==> config.mk <==
export PLATFORM = asap7
export DESIGN_NAME = spwtcr_link_fsm_flat
export DESIGN_NICKNAME = d
export VERILOG_FILES = /design/src/rtl/spwtcr_link_fsm_if.sv /design/src/rtl/spwtcr_link_fsm.sv /design/src/flat_wrapper.sv
export SDC_FILE = /design/constraint.sdc
export NUM_CORES = 1
export LEC_CHECK = 0
export ABC_AREA = 1
export BUFFER_PORTS_ARGS = -buffer_cell BUFx2_ASAP7_75t_R
export CAP_MARGIN = 20
export CORE_ASPECT_RATIO = 1.4
export CORE_MARGIN = 0.75
export CORE_UTILIZATION = 50
export CORNER = WC
export CTS_BUF_LIST = BUFx2_ASAP7_75t_R
export CTS_CLUSTER_DIAMETER = 30
export CTS_CLUSTER_SIZE = 16
export DETAILED_ROUTE_END_ITERATION = 7
export PLACE_DENSITY_LB_ADDON = 0.1
export REMOVE_ABC_BUFFERS = 1
export SETUP_SLACK_MARGIN = 2.0
export SLEW_MARGIN = 15
export SYNTH_ARGS = -nofsm -noshare
export SYNTH_HDL_FRONTEND = slang
export SYNTH_SLANG_ARGS = --single-unit
==> constraint.sdc <==
# times in ps, capacitances in fF
create_clock -name CLOCK -period 550 [get_ports CLOCK]
set_clock_uncertainty 5 [all_clocks]
set_input_delay 82.5 -clock CLOCK [delete_from_list [all_inputs] [get_ports CLOCK]]
set_output_delay 82.5 -clock CLOCK [all_outputs]
set_load 0.5 [all_outputs]
==> src/rtl/spwtcr_link_fsm_if.sv <==
// Host/datapath-facing signal bundle of the SpaceWire link-interface state machine.
// master: the link FSM; slave: the host registers and TX/RX datapaths around it.
interface spwtcr_link_fsm_if;
  logic       link_start;
  logic       link_disable;
  logic       auto_start;
  logic       got_null;
  logic       got_fct;
  logic       got_nchar;
  logic       got_time_code;
  logic       rx_error;
  logic       credit_error;
  logic       rx_resetn;
  logic       tx_enable;
  logic       fct_enable;
  logic       data_enable;
  logic [2:0] link_state;
  logic       link_up;
  logic       link_error;

  modport master (
    input  link_start, link_disable, auto_start, got_null, got_fct, got_nchar, got_time_code,
    input  rx_error, credit_error,
    output rx_resetn, tx_enable, fct_enable, data_enable, link_state, link_up, link_error
  );

  modport slave (
    output link_start, link_disable, auto_start, got_null, got_fct, got_nchar, got_time_code,
    output rx_error, credit_error,
    input  rx_resetn, tx_enable, fct_enable, data_enable, link_state, link_up, link_error
  );
endinterface

==> src/rtl/spwtcr_link_fsm.sv <==
// SpaceWire link-interface state machine: sequences RX reset and TX permissions through
// ErrorReset/ErrorWait/Ready/Started/Connecting/Run with the 6.4 us and 12.8 us intervals.
module spwtcr_link_fsm #(
  parameter int unsigned TICKS_6U4  = 64,
  parameter int unsigned TICKS_12U8 = 128
) (
  input logic               CLOCK,
  input logic               RESETn,
  spwtcr_link_fsm_if.master link
);

  localparam int unsigned TW = $clog2(TICKS_12U8 + 1);
  // Timer counts 0..N-1 inside a timed state, so a state lasts exactly N cycles.
  localparam logic [TW-1:0] Last6u4  = TW'(TICKS_6U4 - 1);
  localparam logic [TW-1:0] Last12u8 = TW'(TICKS_12U8 - 1);
  localparam logic [TW-1:0] TimerMax = TW'(TICKS_12U8);

  typedef enum logic [2:0] {
    StErrorReset = 3'd0,
    StErrorWait  = 3'd1,
    StReady      = 3'd2,
    StStarted    = 3'd3,
    StConnecting = 3'd4,
    StRun        = 3'd5
  } state_e;

  state_e        state_q, state_d;
  logic [TW-1:0] timer_q;
  logic          rx_resetn_q, tx_enable_q, fct_enable_q, data_enable_q, link_up_q, link_error_q;
  logic          bad_char, link_enabled;

  always_comb begin
    bad_char     = link.got_fct | link.got_nchar | link.got_time_code;
    link_enabled = !link.link_disable & (link.link_start | (link.auto_start & link.got_null));
    state_d      = state_q;
    case (state_q)
      StErrorReset: begin
        if (timer_q == Last6u4) state_d = StErrorWait;
      end
      StErrorWait: begin
        if (link.rx_error || bad_char)  state_d = StErrorReset;
        else if (timer_q == Last12u8)   state_d = StReady;
      end
      StReady: begin
        if (link.rx_error || bad_char)  state_d = StErrorReset;
        else if (link_enabled)          state_d = StStarted;
      end
      StStarted: begin
        if (link.rx_error || bad_char)  state_d = StErrorReset;
        else if (link.got_null)         state_d = StConnecting;
        else if (timer_q == Last12u8)   state_d = StErrorReset;
      end
      StConnecting: begin
        // A coincident FCT does not rescue a cycle that also carries an error.
        if (link.rx_error || link.got_nchar || link.got_time_code) state_d = StErrorReset;
        else if (link.got_fct)          state_d = StRun;
        else if (timer_q == Last12u8)   state_d = StErrorReset;
      end
      StRun: begin
        if (link.rx_error || link.credit_error || link.link_disable) state_d = StErrorReset;
      end
      default: state_d = StErrorReset;
    endcase
  end

  // Outputs are decoded from the next state so they change on the same edge as the state.
  always_ff @(posedge CLOCK or negedge RESETn) begin
    if (!RESETn) begin
      state_q       <= StErrorReset;
      timer_q       <= '0;
      rx_resetn_q   <= 1'b0;
      tx_enable_q   <= 1'b0;
      fct_enable_q  <= 1'b0;
      data_enable_q <= 1'b0;
      link_up_q     <= 1'b0;
      link_error_q  <= 1'b0;
    end else begin
      state_q <= state_d;
      if (state_d != state_q)     timer_q <= '0;
      else if (timer_q != TimerMax) timer_q <= timer_q + TW'(1);
      rx_resetn_q   <= (state_d != StErrorReset);
      tx_enable_q   <= (state_d == StStarted) || (state_d == StConnecting) || (state_d == StRun);
      fct_enable_q  <= (state_d == StConnecting) || (state_d == StRun);
      data_enable_q <= (state_d == StRun);
      link_up_q     <= (state_d == StRun);
      link_error_q  <= (state_q == StRun) && (state_d == StErrorReset);
    end
  end

  assign link.link_state  = state_q;
  assign link.rx_resetn   = rx_resetn_q;
  assign link.tx_enable   = tx_enable_q;
  assign link.fct_enable  = fct_enable_q;
  assign link.data_enable = data_enable_q;
  assign link.link_up     = link_up_q;
  assign link.link_error  = link_error_q;

endmodule
==> src/flat_wrapper.sv <==
// flat-port wrapper written by rule: the top's interface ports become plain ports
module spwtcr_link_fsm_flat 
#(
  parameter int unsigned TICKS_6U4  = 64,
  parameter int unsigned TICKS_12U8 = 128
)
  (CLOCK, RESETn, link_link_start, link_link_disable, link_auto_start, link_got_null, link_got_fct, link_got_nchar, link_got_time_code, link_rx_error, link_credit_error, link_rx_resetn, link_tx_enable, link_fct_enable, link_data_enable, link_link_state, link_link_up, link_link_error);
  spwtcr_link_fsm_if link_i ();
  input logic CLOCK;
  input logic RESETn;
  input wire logic [$bits(link_i.link_start)-1:0] link_link_start;
  input wire logic [$bits(link_i.link_disable)-1:0] link_link_disable;
  input wire logic [$bits(link_i.auto_start)-1:0] link_auto_start;
  input wire logic [$bits(link_i.got_null)-1:0] link_got_null;
  input wire logic [$bits(link_i.got_fct)-1:0] link_got_fct;
  input wire logic [$bits(link_i.got_nchar)-1:0] link_got_nchar;
  input wire logic [$bits(link_i.got_time_code)-1:0] link_got_time_code;
  input wire logic [$bits(link_i.rx_error)-1:0] link_rx_error;
  input wire logic [$bits(link_i.credit_error)-1:0] link_credit_error;
  output wire logic [$bits(link_i.rx_resetn)-1:0] link_rx_resetn;
  output wire logic [$bits(link_i.tx_enable)-1:0] link_tx_enable;
  output wire logic [$bits(link_i.fct_enable)-1:0] link_fct_enable;
  output wire logic [$bits(link_i.data_enable)-1:0] link_data_enable;
  output wire logic [$bits(link_i.link_state)-1:0] link_link_state;
  output wire logic [$bits(link_i.link_up)-1:0] link_link_up;
  output wire logic [$bits(link_i.link_error)-1:0] link_link_error;
  assign link_i.link_start = link_link_start;
  assign link_i.link_disable = link_link_disable;
  assign link_i.auto_start = link_auto_start;
  assign link_i.got_null = link_got_null;
  assign link_i.got_fct = link_got_fct;
  assign link_i.got_nchar = link_got_nchar;
  assign link_i.got_time_code = link_got_time_code;
  assign link_i.rx_error = link_rx_error;
  assign link_i.credit_error = link_credit_error;
  assign link_rx_resetn = link_i.rx_resetn;
  assign link_tx_enable = link_i.tx_enable;
  assign link_fct_enable = link_i.fct_enable;
  assign link_data_enable = link_i.data_enable;
  assign link_link_state = link_i.link_state;
  assign link_link_up = link_i.link_up;
  assign link_link_error = link_i.link_error;
  spwtcr_link_fsm #(.TICKS_6U4(TICKS_6U4), .TICKS_12U8(TICKS_12U8)) u_core (.CLOCK(CLOCK), .RESETn(RESETn), .link(link_i));
endmodule
==> results.yml, run 1 <==
outcome:
  status: "finished, final reports clean"
final_layout:
  fin_nets: 153
  drive_gt1_frac: 0.305
  most-common-layout-cells: "BUFx2, INVx1, DFFASRHQNx1, TIEHIx1, NOR3x1"
  multi_input_area_um2: 7.99
  mostFrequentLayoutCell: "BUFx2"
  diodes: 0
  final_cells: 187
  num-fill-cells: 169
  syn2layout_area_growth_pct: 22.3
  register_area_um2: 5.69
  post-route-util: 0.642
yosys:
  synth-seq-area-share: 0.380
  synth_top_area_share: 0.380
  yosysTopAreaCell: "DFFASRHQNx1"
  ys_seq_elements: 15
  synthArstFlopShare: 1.00
  avgSynthCellArea_um2: 0.139
  synth_cells: 108
  synth_area_um2: 15.0
  yosys_warnings: 1
  netlist_top_cells_area: "DFFASRHQNx1, NOR3x1, OAI21x1"
  synthFlopType: "DFFASRHQNx1"
  ys_types: 24
global_routing:
  grt_first_pass_wirelength_um: 414
  grt_max_degree: 16
  grt_remaining_overflow: 0
  grt_usage: 0.0706
  grt_pass1_vias: 985
drt:
  drt_iter0_markers: 2
  wl_m4_um: 15
  drc: 0
  drt-m2-wl_um: 88
  wl_per_cell_um: 1.28
  wl_um: 239
  num_vias: 971
  ant_nets: 0
  via_per_inst: 5.19
  first_pass_iters: 2
  m3_length_um: 122
cts:
  clock_latency_ps: 62
  ctsResizeCount: 0
  cts_setup_buffers: 0
  cts.sinks: 15
  clk_pin_slew_ps: 39
  h-tree-depth: 1
  cts-buffers-inserted: 3
  cts_hold_buf: 0
  cts_tree: "built"
  cts_root_buf: "BUFx2"
  clockBufferDepth: 2
timing:
  worst_pin_slew_ps: 168
  fin_tns_setup_ps: 0
  grt_setup_unrepaired: "no"
  period_share: 0.858
  maxSlewHeadroom: 0.476
  hold_viol_final: 0
  period_needed_ps: 472
  whs_ps: 17.3
  setup_ws_ps: 78.1
  max_freq_mhz: 2120
  setup_violations: 0
  maxSlewViolCount: 0
placement:
  place.gp.congestion: 0.537
  port_buffers: 19
  dp_slack_ps: 76.6
  placedCellCount: 183
  hpwlAfterDp_um: 209
die:
  die_x_um: 6.12
  die-area_um2: 48.8
  ios: 20
  rows: 23
  fp.dieH_um: 7.97
  core-area_um2: 28.5
  start_util: 0.525
critical_path:
  crit_path_end_kind: "register"
  crit_type: "reg -> reg"
  timing.rr.end: "u_core.timer_q[6]"
  reg2reg_from: "u_core.timer_q[0]"
  crit_end: "u_core.timer_q[6]"
  crit_required_ps: 574
  crit_start: "u_core.timer_q[0]"
  ff2ff_path_depth: 8
  cp_max_fo: 8
  cp-start-kind: "register"
  cp.arrival_ps: 496
  regToRegSetupSlack_ps: 78
power_and_ir_drop:
  p_leak_uw: 0.184
  ir_drop_mv: 4.59
  power_density_mw_per_mm2: 5470
flow_run:
  maxCapViolations: 0
min_path:
  worstHoldPathType: "in -> async"
-- per-stage QoR --
step / total power (uW) / area [um2]
floorplan: 82.0 / 15.3
global placement: 87.0 / 18.0
detailed placement: 87.7 / 18.0
CTS: 101 / 18.3
global route: 105 / 18.3
finish: 100 / 18.3
-- layer usage --
layer	vias up	global-route usage	part of all wire
M4	13	0.0101	0.063
M2	520	0.144	0.37
M1	393	-	-
M5	0	0.0428	0.059
M7	-	0	0
M3	45	0.147	0.51
M6	0	0	0
-- synthesized netlist by cell type (2+ instances only) --
cell	number
NAND2x1	7
BUFx2	4
AND2x2	3
XNOR2x2	3
INVx1	15
XOR2x2	3
DFFASRHQNx1	15
INVx2	2
NOR3x1	12
NAND2x2	2
OR3x1	4
AOI21x1	6
OAI21x1	7
AND4x1	2
AO21x1	6
NOR2x1	9
-- layout make-up --
type                    instances  share of cell area
clock buffers                   4              0.0159
repair buffers                 19              0.0757
inverters                      19              0.0518
multi-input cells              69               0.437
tie cells                      15              0.0359
flip-flops and latches         15               0.311
well taps                      46              0.0733
-- where the power goes --
group,internal [uW],switching [uW]
Combinational,27.1,19.5
Sequential,30.6,9.72
Clock,5.74,7.32
Total,63.4,36.5
-- sequential cells by signal (all words and copies together) (netlist names) --
| signal | count |
|---|---|
| u_core.link.data_enable | 1 |
| u_core.timer_q | 8 |
| u_core.link.link_error | 1 |
| u_core.link.tx_enable | 1 |
| u_core.link.fct_enable | 1 |
| u_core.link.link_state | 2 |
| u_core.link.rx_resetn | 1 |
-- critical path, stage by stage (launching register included) --
cell and delay, ps:
DFFASRHQNx1 120, NOR2x2 41, NAND2x2 42, OR2x2 47, NOR2x1 25, AOI21x1 27
OAI21x1 31, XOR2x2 77, NOR3x1 22
-- worst min-delay path by stage --
| stage | slack, ps | end | startpoint |
|---|---|---|---|
| detailed placement | 95 | u_core.link.link_error | RESETn |
| global route | 15 | u_core.link.link_state[1] | RESETn |
| global placement | 95 | u_core.link.link_error | RESETn |
| finish | 17 | u_core.link.link_state[1] | RESETn |
| floorplan | 49 | u_core.link.data_enable | RESETn |
| CTS | 16 | u_core.link.link_state[1] | RESETn |
-- cell families (layout without fill, tap and decap cells) --
logic type                Yosys count  after routing  synth area share
buffers and inverters              23             42            0.0828
DFF                                15             15             0.380
other                               1             15           0.00292
AOI/OAI and AO/OA                  20             20             0.143
xor gates and xnor gates            6              6            0.0643
and+or+nand+nor                    43             43             0.327
Power figures use the tool's default switching activity.
==> run 2, diff against run 1 <==
--- a/config.mk
+++ b/config.mk
@@ -6,7 +6,7 @@
 export NUM_CORES = 1
 export LEC_CHECK = 0
 export ABC_AREA = 1
-export BUFFER_PORTS_ARGS = -buffer_cell BUFx2_ASAP7_75t_R
+export BUFFER_PORTS_ARGS = -buffer_cell BUFx3_ASAP7_75t_R
 export CAP_MARGIN = 20
 export CORE_ASPECT_RATIO = 1.4
 export CORE_MARGIN = 0.75
==> constraint.sdc (replaced) <==
# times in ps, capacitances in fF
create_clock -name CLOCK -period 550 [get_ports CLOCK]
set_clock_uncertainty 5 [all_clocks]
set_input_delay 110 -clock CLOCK [delete_from_list [all_inputs] [get_ports CLOCK]]
set_output_delay 110 -clock CLOCK [all_outputs]
set_load 0.5 [all_outputs]
==> run 2 against run 1 <==
Compared with the run above:
- count of clock-buffer cells in the layout is 1 lower
- core utilization is 0.92 points higher
- worst setup slack got worse by 6.0 ps
- largest power group unchanged
- non-clock buffer count stayed put
- hold slack better by 18 ps
- via count shrank 0.51%
- die area did not move
==> results.yml, run 2 (synthesis gave the netlist of run 1 again) <==
timing:
  fin_tns_setup_ps: 0
  grt_setup_unrepaired: "no"
  setup_violations: 0
  period_share: 0.869
  max_freq_mhz: 2090
  worst_pin_slew_ps: 170
  hold_viol_final: 0
  maxSlewHeadroom: 0.467
  period_needed_ps: 478
  maxSlewViolCount: 0
  setup_ws_ps: 72.1
cts:
  cts_root_buf: "BUFx2"
  cts_tree: "built"
  ctsResizeCount: 0
  clockBufferDepth: 2
  cts_hold_buf: 0
  cts_setup_buffers: 0
  clock_latency_ps: 62
  cts-buffers-inserted: 3
  h-tree-depth: 1
  clk_pin_slew_ps: 40
  cts.sinks: 15
critical_path:
  cpPeakStageDelay_ps: 131
  crit_required_ps: 595
  cp_top_family: "simple AND/OR/NAND/NOR gates"
  path_cells: "NAND2x1, NOR2x1, AND2x2, AOI21x1, AND2x2, INVx2, OAI21x1, NOR3x1"
  cp_slowest_cell: "DFFASRHQNx1"
  path_buf_inv: 1
  ff2ff_path_depth: 8
  cp-start-kind: "register"
  cp_max_fo: 8
  worstSetupPathDepth: 8
  crit_path_end_kind: "register"
  crit_type: "reg -> reg"
  cp.arrival_ps: 523
  cpMostUsedCell: "AND2x2"
drt:
  first_pass_iters: 2
  ant_nets: 0
  wl_m4_um: 11
  drt-m2-wl_um: 76
  wl_per_cell_um: 1.25
  num_vias: 966
  drc: 0
  drt_iter0_markers: 10
  via_per_inst: 5.17
  m3_length_um: 130
  wl_um: 233
min_path:
  worstHoldPathType: "in -> async"
placement:
  hpwlAfterDp_um: 205
  port_buffers: 19
  placedCellCount: 183
  dp_slack_ps: 79.7
  place.gp.congestion: 0.521
die:
  rows: 23
  core-area_um2: 28.5
  ios: 20
  die_x_um: 6.12
  die-area_um2: 48.8
  fp.dieH_um: 7.97
  start_util: 0.525
final_layout:
  final_cells: 187
  mostFrequentLayoutCell: "BUFx3"
  syn2layout_area_growth_pct: 24.1
  largest_reg_flops: 8
  fin_nets: 153
  most-common-layout-cells: "BUFx3, INVx1, DFFASRHQNx1, TIEHIx1, NOR3x1"
  drive_gt1_frac: 0.305
  top_register: "u_core.timer_q"
  diodes: 0
global_routing:
  grt_remaining_overflow: 0
  grt_max_degree: 16
  grt_first_pass_wirelength_um: 397
  grt_usage: 0.0681
  grt_pass1_vias: 985
power_and_ir_drop:
  power_density_mw_per_mm2: 5390
  ir_drop_mv: 3.47
  p_leak_uw: 0.199
flow_run:
  maxCapViolations: 0
outcome:
  status: "finished, final reports clean"
==> run 2: where the power goes <==
group          switching (uW)  internal [uW]
logic                    20.0           27.5
registers                9.56           30.6
clock network            7.35           4.74
total                    37.0           62.8
==> run 2: cell type report <==
| cell class | count | area (um2) |
|---|---|---|
| Inverter | 19 | 0.948 |
| Clock inverter | 1 | 0.0583 |
| Sequential cell | 15 | 5.69 |
| Tap cell | 46 | 1.34 |
| Timing Repair Buffer | 19 | 1.66 |
| Multi-Input combinational cell | 69 | 7.99 |
| Fill cell | 174 | 9.94 |
| Clock buffer | 3 | 0.219 |
| Tie cell | 15 | 0.656 |
==> run 2: path summary, 6_finish.rpt <==
check / from / end / slack, ps
max in group asynchronous: RESETn / u_core.timer_q[6] / 478
worst max-delay path: u_core.link.link_state[1] / u_core.timer_q[4] / 72
worst max register to register: u_core.link.link_state[1] / u_core.timer_q[4] / 72
worst min-delay path: RESETn / u_core.link.rx_resetn / 35
min in group CLOCK: link_link_disable / u_core.link.link_state[0] / 95
worst min register to register: u_core.link.link_state[0] / u_core.link.link_error / 136
==> run 2: per-stage QoR <==
| step | power (uW) | hold slack [ps] | instance area (um2) | utilization |
|---|---|---|---|---|
| 6_report | 100 | 35.4 | 18.6 | 0.651 |
| 5_1_grt | 104 | 31.4 | 18.6 | 0.651 |
| 4_1_cts | 101 | 35.2 | 18.6 | 0.651 |
| 3_5_place_dp | 88.6 | 112 | 18.3 | 0.641 |
| 3_3_place_gp | 88.3 | 111 | 18.3 | 0.641 |
| 2_1_floorplan | 82.0 | 76.8 | 15.3 | - |
==> run 2: metal layers <==
layer,part of all wire,vias to the layer above,global-route usage
M7,0,-,0
M5,0.060,0,0.0400
M4,0.047,13,0.0110
M3,0.56,41,0.154
M2,0.33,519,0.124
M6,0,0,0
M1,-,393,-
==> run 2: worst reg2reg max path: stages, from the launching register on <==
cell,delay (ps)
DFFASRHQNx1,131
NAND2x1,51
NOR2x1,33
AND2x2,48
AOI21x1,18
AND2x2,34
INVx2,15
OAI21x1,78
NOR3x1,54
==> run 3, diff against run 2 <==
--- a/config.mk
+++ b/config.mk
@@ -10,7 +10,7 @@
 export CAP_MARGIN = 20
 export CORE_ASPECT_RATIO = 1.4
 export CORE_MARGIN = 0.75
-export CORE_UTILIZATION = 50
+export CORE_UTILIZATION = 45
 export CORNER = WC
 export CTS_BUF_LIST = BUFx2_ASAP7_75t_R
 export CTS_CLUSTER_DIAMETER = 30
==> run 3 against run 2 <==
Compared with the run above:
- clock power grew 5%
- combinational power shrank 1%
- core utilization shrank 8.2 points
- sequential share of layout area decreased by 0.19 points
- fmax rose by 0.85%
- total power hardly changed
- cell count increased by 2.1%
==> results.yml, run 3 (synthesis gave the netlist of run 1 again) <==
outcome:
  status: "finished, final reports clean"
critical_path:
  cp-start-kind: "register"
  cp_max_fo: 8
  crit_path_end_kind: "register"
  crit_type: "reg -> reg"
  cp.arrival_ps: 522
  crit_required_ps: 598
cts:
  clock_latency_ps: 63
  cts_root_buf: "BUFx2"
  ctsResizeCount: 0
  cts.sinks: 15
  cts-buffers-inserted: 3
  cts_tree: "built"
  clockBufferDepth: 2
  cts_setup_buffers: 0
  h-tree-depth: 1
  clk_pin_slew_ps: 42
  cts_hold_buf: 0
die:
  rows: 25
  die_x_um: 6.37
  start_util: 0.456
  core-area_um2: 32.8
  fp.dieH_um: 8.32
  die-area_um2: 53.0
  ios: 20
final_layout:
  drive_gt1_frac: 0.305
  largest_reg_flops: 8
  fin_nets: 153
  top_register: "u_core.timer_q"
  most-common-layout-cells: "BUFx3, INVx1, DFFASRHQNx1, TIEHIx1, NOR3x1"
  diodes: 0
  mostFrequentLayoutCell: "BUFx3"
  syn2layout_area_growth_pct: 24.9
  post-route-util: 0.569
global_routing:
  grt_usage: 0.0644
  gr-usage-m2: 0.111
  grt_pass1_vias: 994
  grt_max_degree: 16
  grt_remaining_overflow: 0
  m4_usage: 0.0182
  grt_first_pass_wirelength_um: 420
  m3_usage: 0.148
  top_usage_layer: "M3"
timing:
  worst_pin_slew_ps: 168
  grt_setup_unrepaired: "no"
  period_needed_ps: 474
  fin_tns_setup_ps: 0
  period_share: 0.862
  hold_viol_final: 0
  max_freq_mhz: 2110
  maxSlewHeadroom: 0.476
  setup_ws_ps: 76.2
  maxSlewViolCount: 0
  setup_violations: 0
placement:
  place.gp.congestion: 0.533
  port_buffers: 19
  hpwlAfterDp_um: 211
  dp_slack_ps: 79.4
min_path:
  worstHoldPathType: "in -> async"
power_and_ir_drop:
  power_uw: 100
  ir_drop_mv: 2.16
  p_leak_uw: 0.199
  power_density_mw_per_mm2: 5360
drt:
  drt_iter0_markers: 8
  num_vias: 954
  drc: 0
  via_per_inst: 4.99
  wl_per_cell_um: 1.28
  wl_um: 245
  ant_nets: 0
  first_pass_iters: 2
flow_run:
  maxCapViolations: 0
run 3: metal layers:
layer | part of all wire | wire (um) | up-vias
M2 | 0.33 | 82 | 512
M7 | 0 | 0 | -
M1 | - | - | 393
M3 | 0.57 | 139 | 34
M4 | 0.041 | 10 | 15
M6 | 0 | 0 | 0
M5 | 0.049 | 12 | 0
run 3: critical path: stages, from the launching register on:
cell	delay, ps
DFFASRHQNx1	129
NAND2x1	47
NOR2x1	32
AND2x2	49
AOI21x1	18
AND2x2	35
INVx2	16
OAI21x1	78
NOR3x1	52
run 3: layout make-up:
cell class,instances,area (um2)
sequential,15,5.69
timing repair buffer,19,1.66
inverter,19,0.948
multi-input combinational,69,7.99
tie,15,0.656
clock inverter,1,0.0583
tap,50,1.46
clock buffer,3,0.219
fill,203,14.1
run 3: path summary, 6_finish.rpt:
check | to | slack [ps] | from | cells after the start
max in group asynchronous | u_core.timer_q[0] | 480 | RESETn | 1
min in group CLOCK | u_core.link.link_state[0] | 91 | link_link_disable | 4
setup reg to reg | u_core.timer_q[3] | 76 | u_core.link.link_state[1] | 8
hold / removal | u_core.timer_q[6] | 34 | RESETn | 1
hold reg to reg | u_core.timer_q[1] | 135 | u_core.timer_q[0] | 2
setup / recovery | u_core.timer_q[3] | 76 | u_core.link.link_state[1] | 8
run 3: power by group:
group          total (uW)  internal [uW]  leakage (uW)  switching [uW]
logic                47.1           27.5         0.164            19.4
clock network        12.7           4.75       0.00354            7.92
registers            40.2           30.5        0.0313            9.68
run 3: through the flow:
step	hold WS [ps]	cell area, um2	instances
2_1_floorplan	76.8	15.3	118
3_3_place_gp	111	18.4	187
3_5_place_dp	112	18.4	187
4_1_cts	32.4	18.7	191
5_1_grt	30.3	18.7	191
6_report	34.3	18.7	191
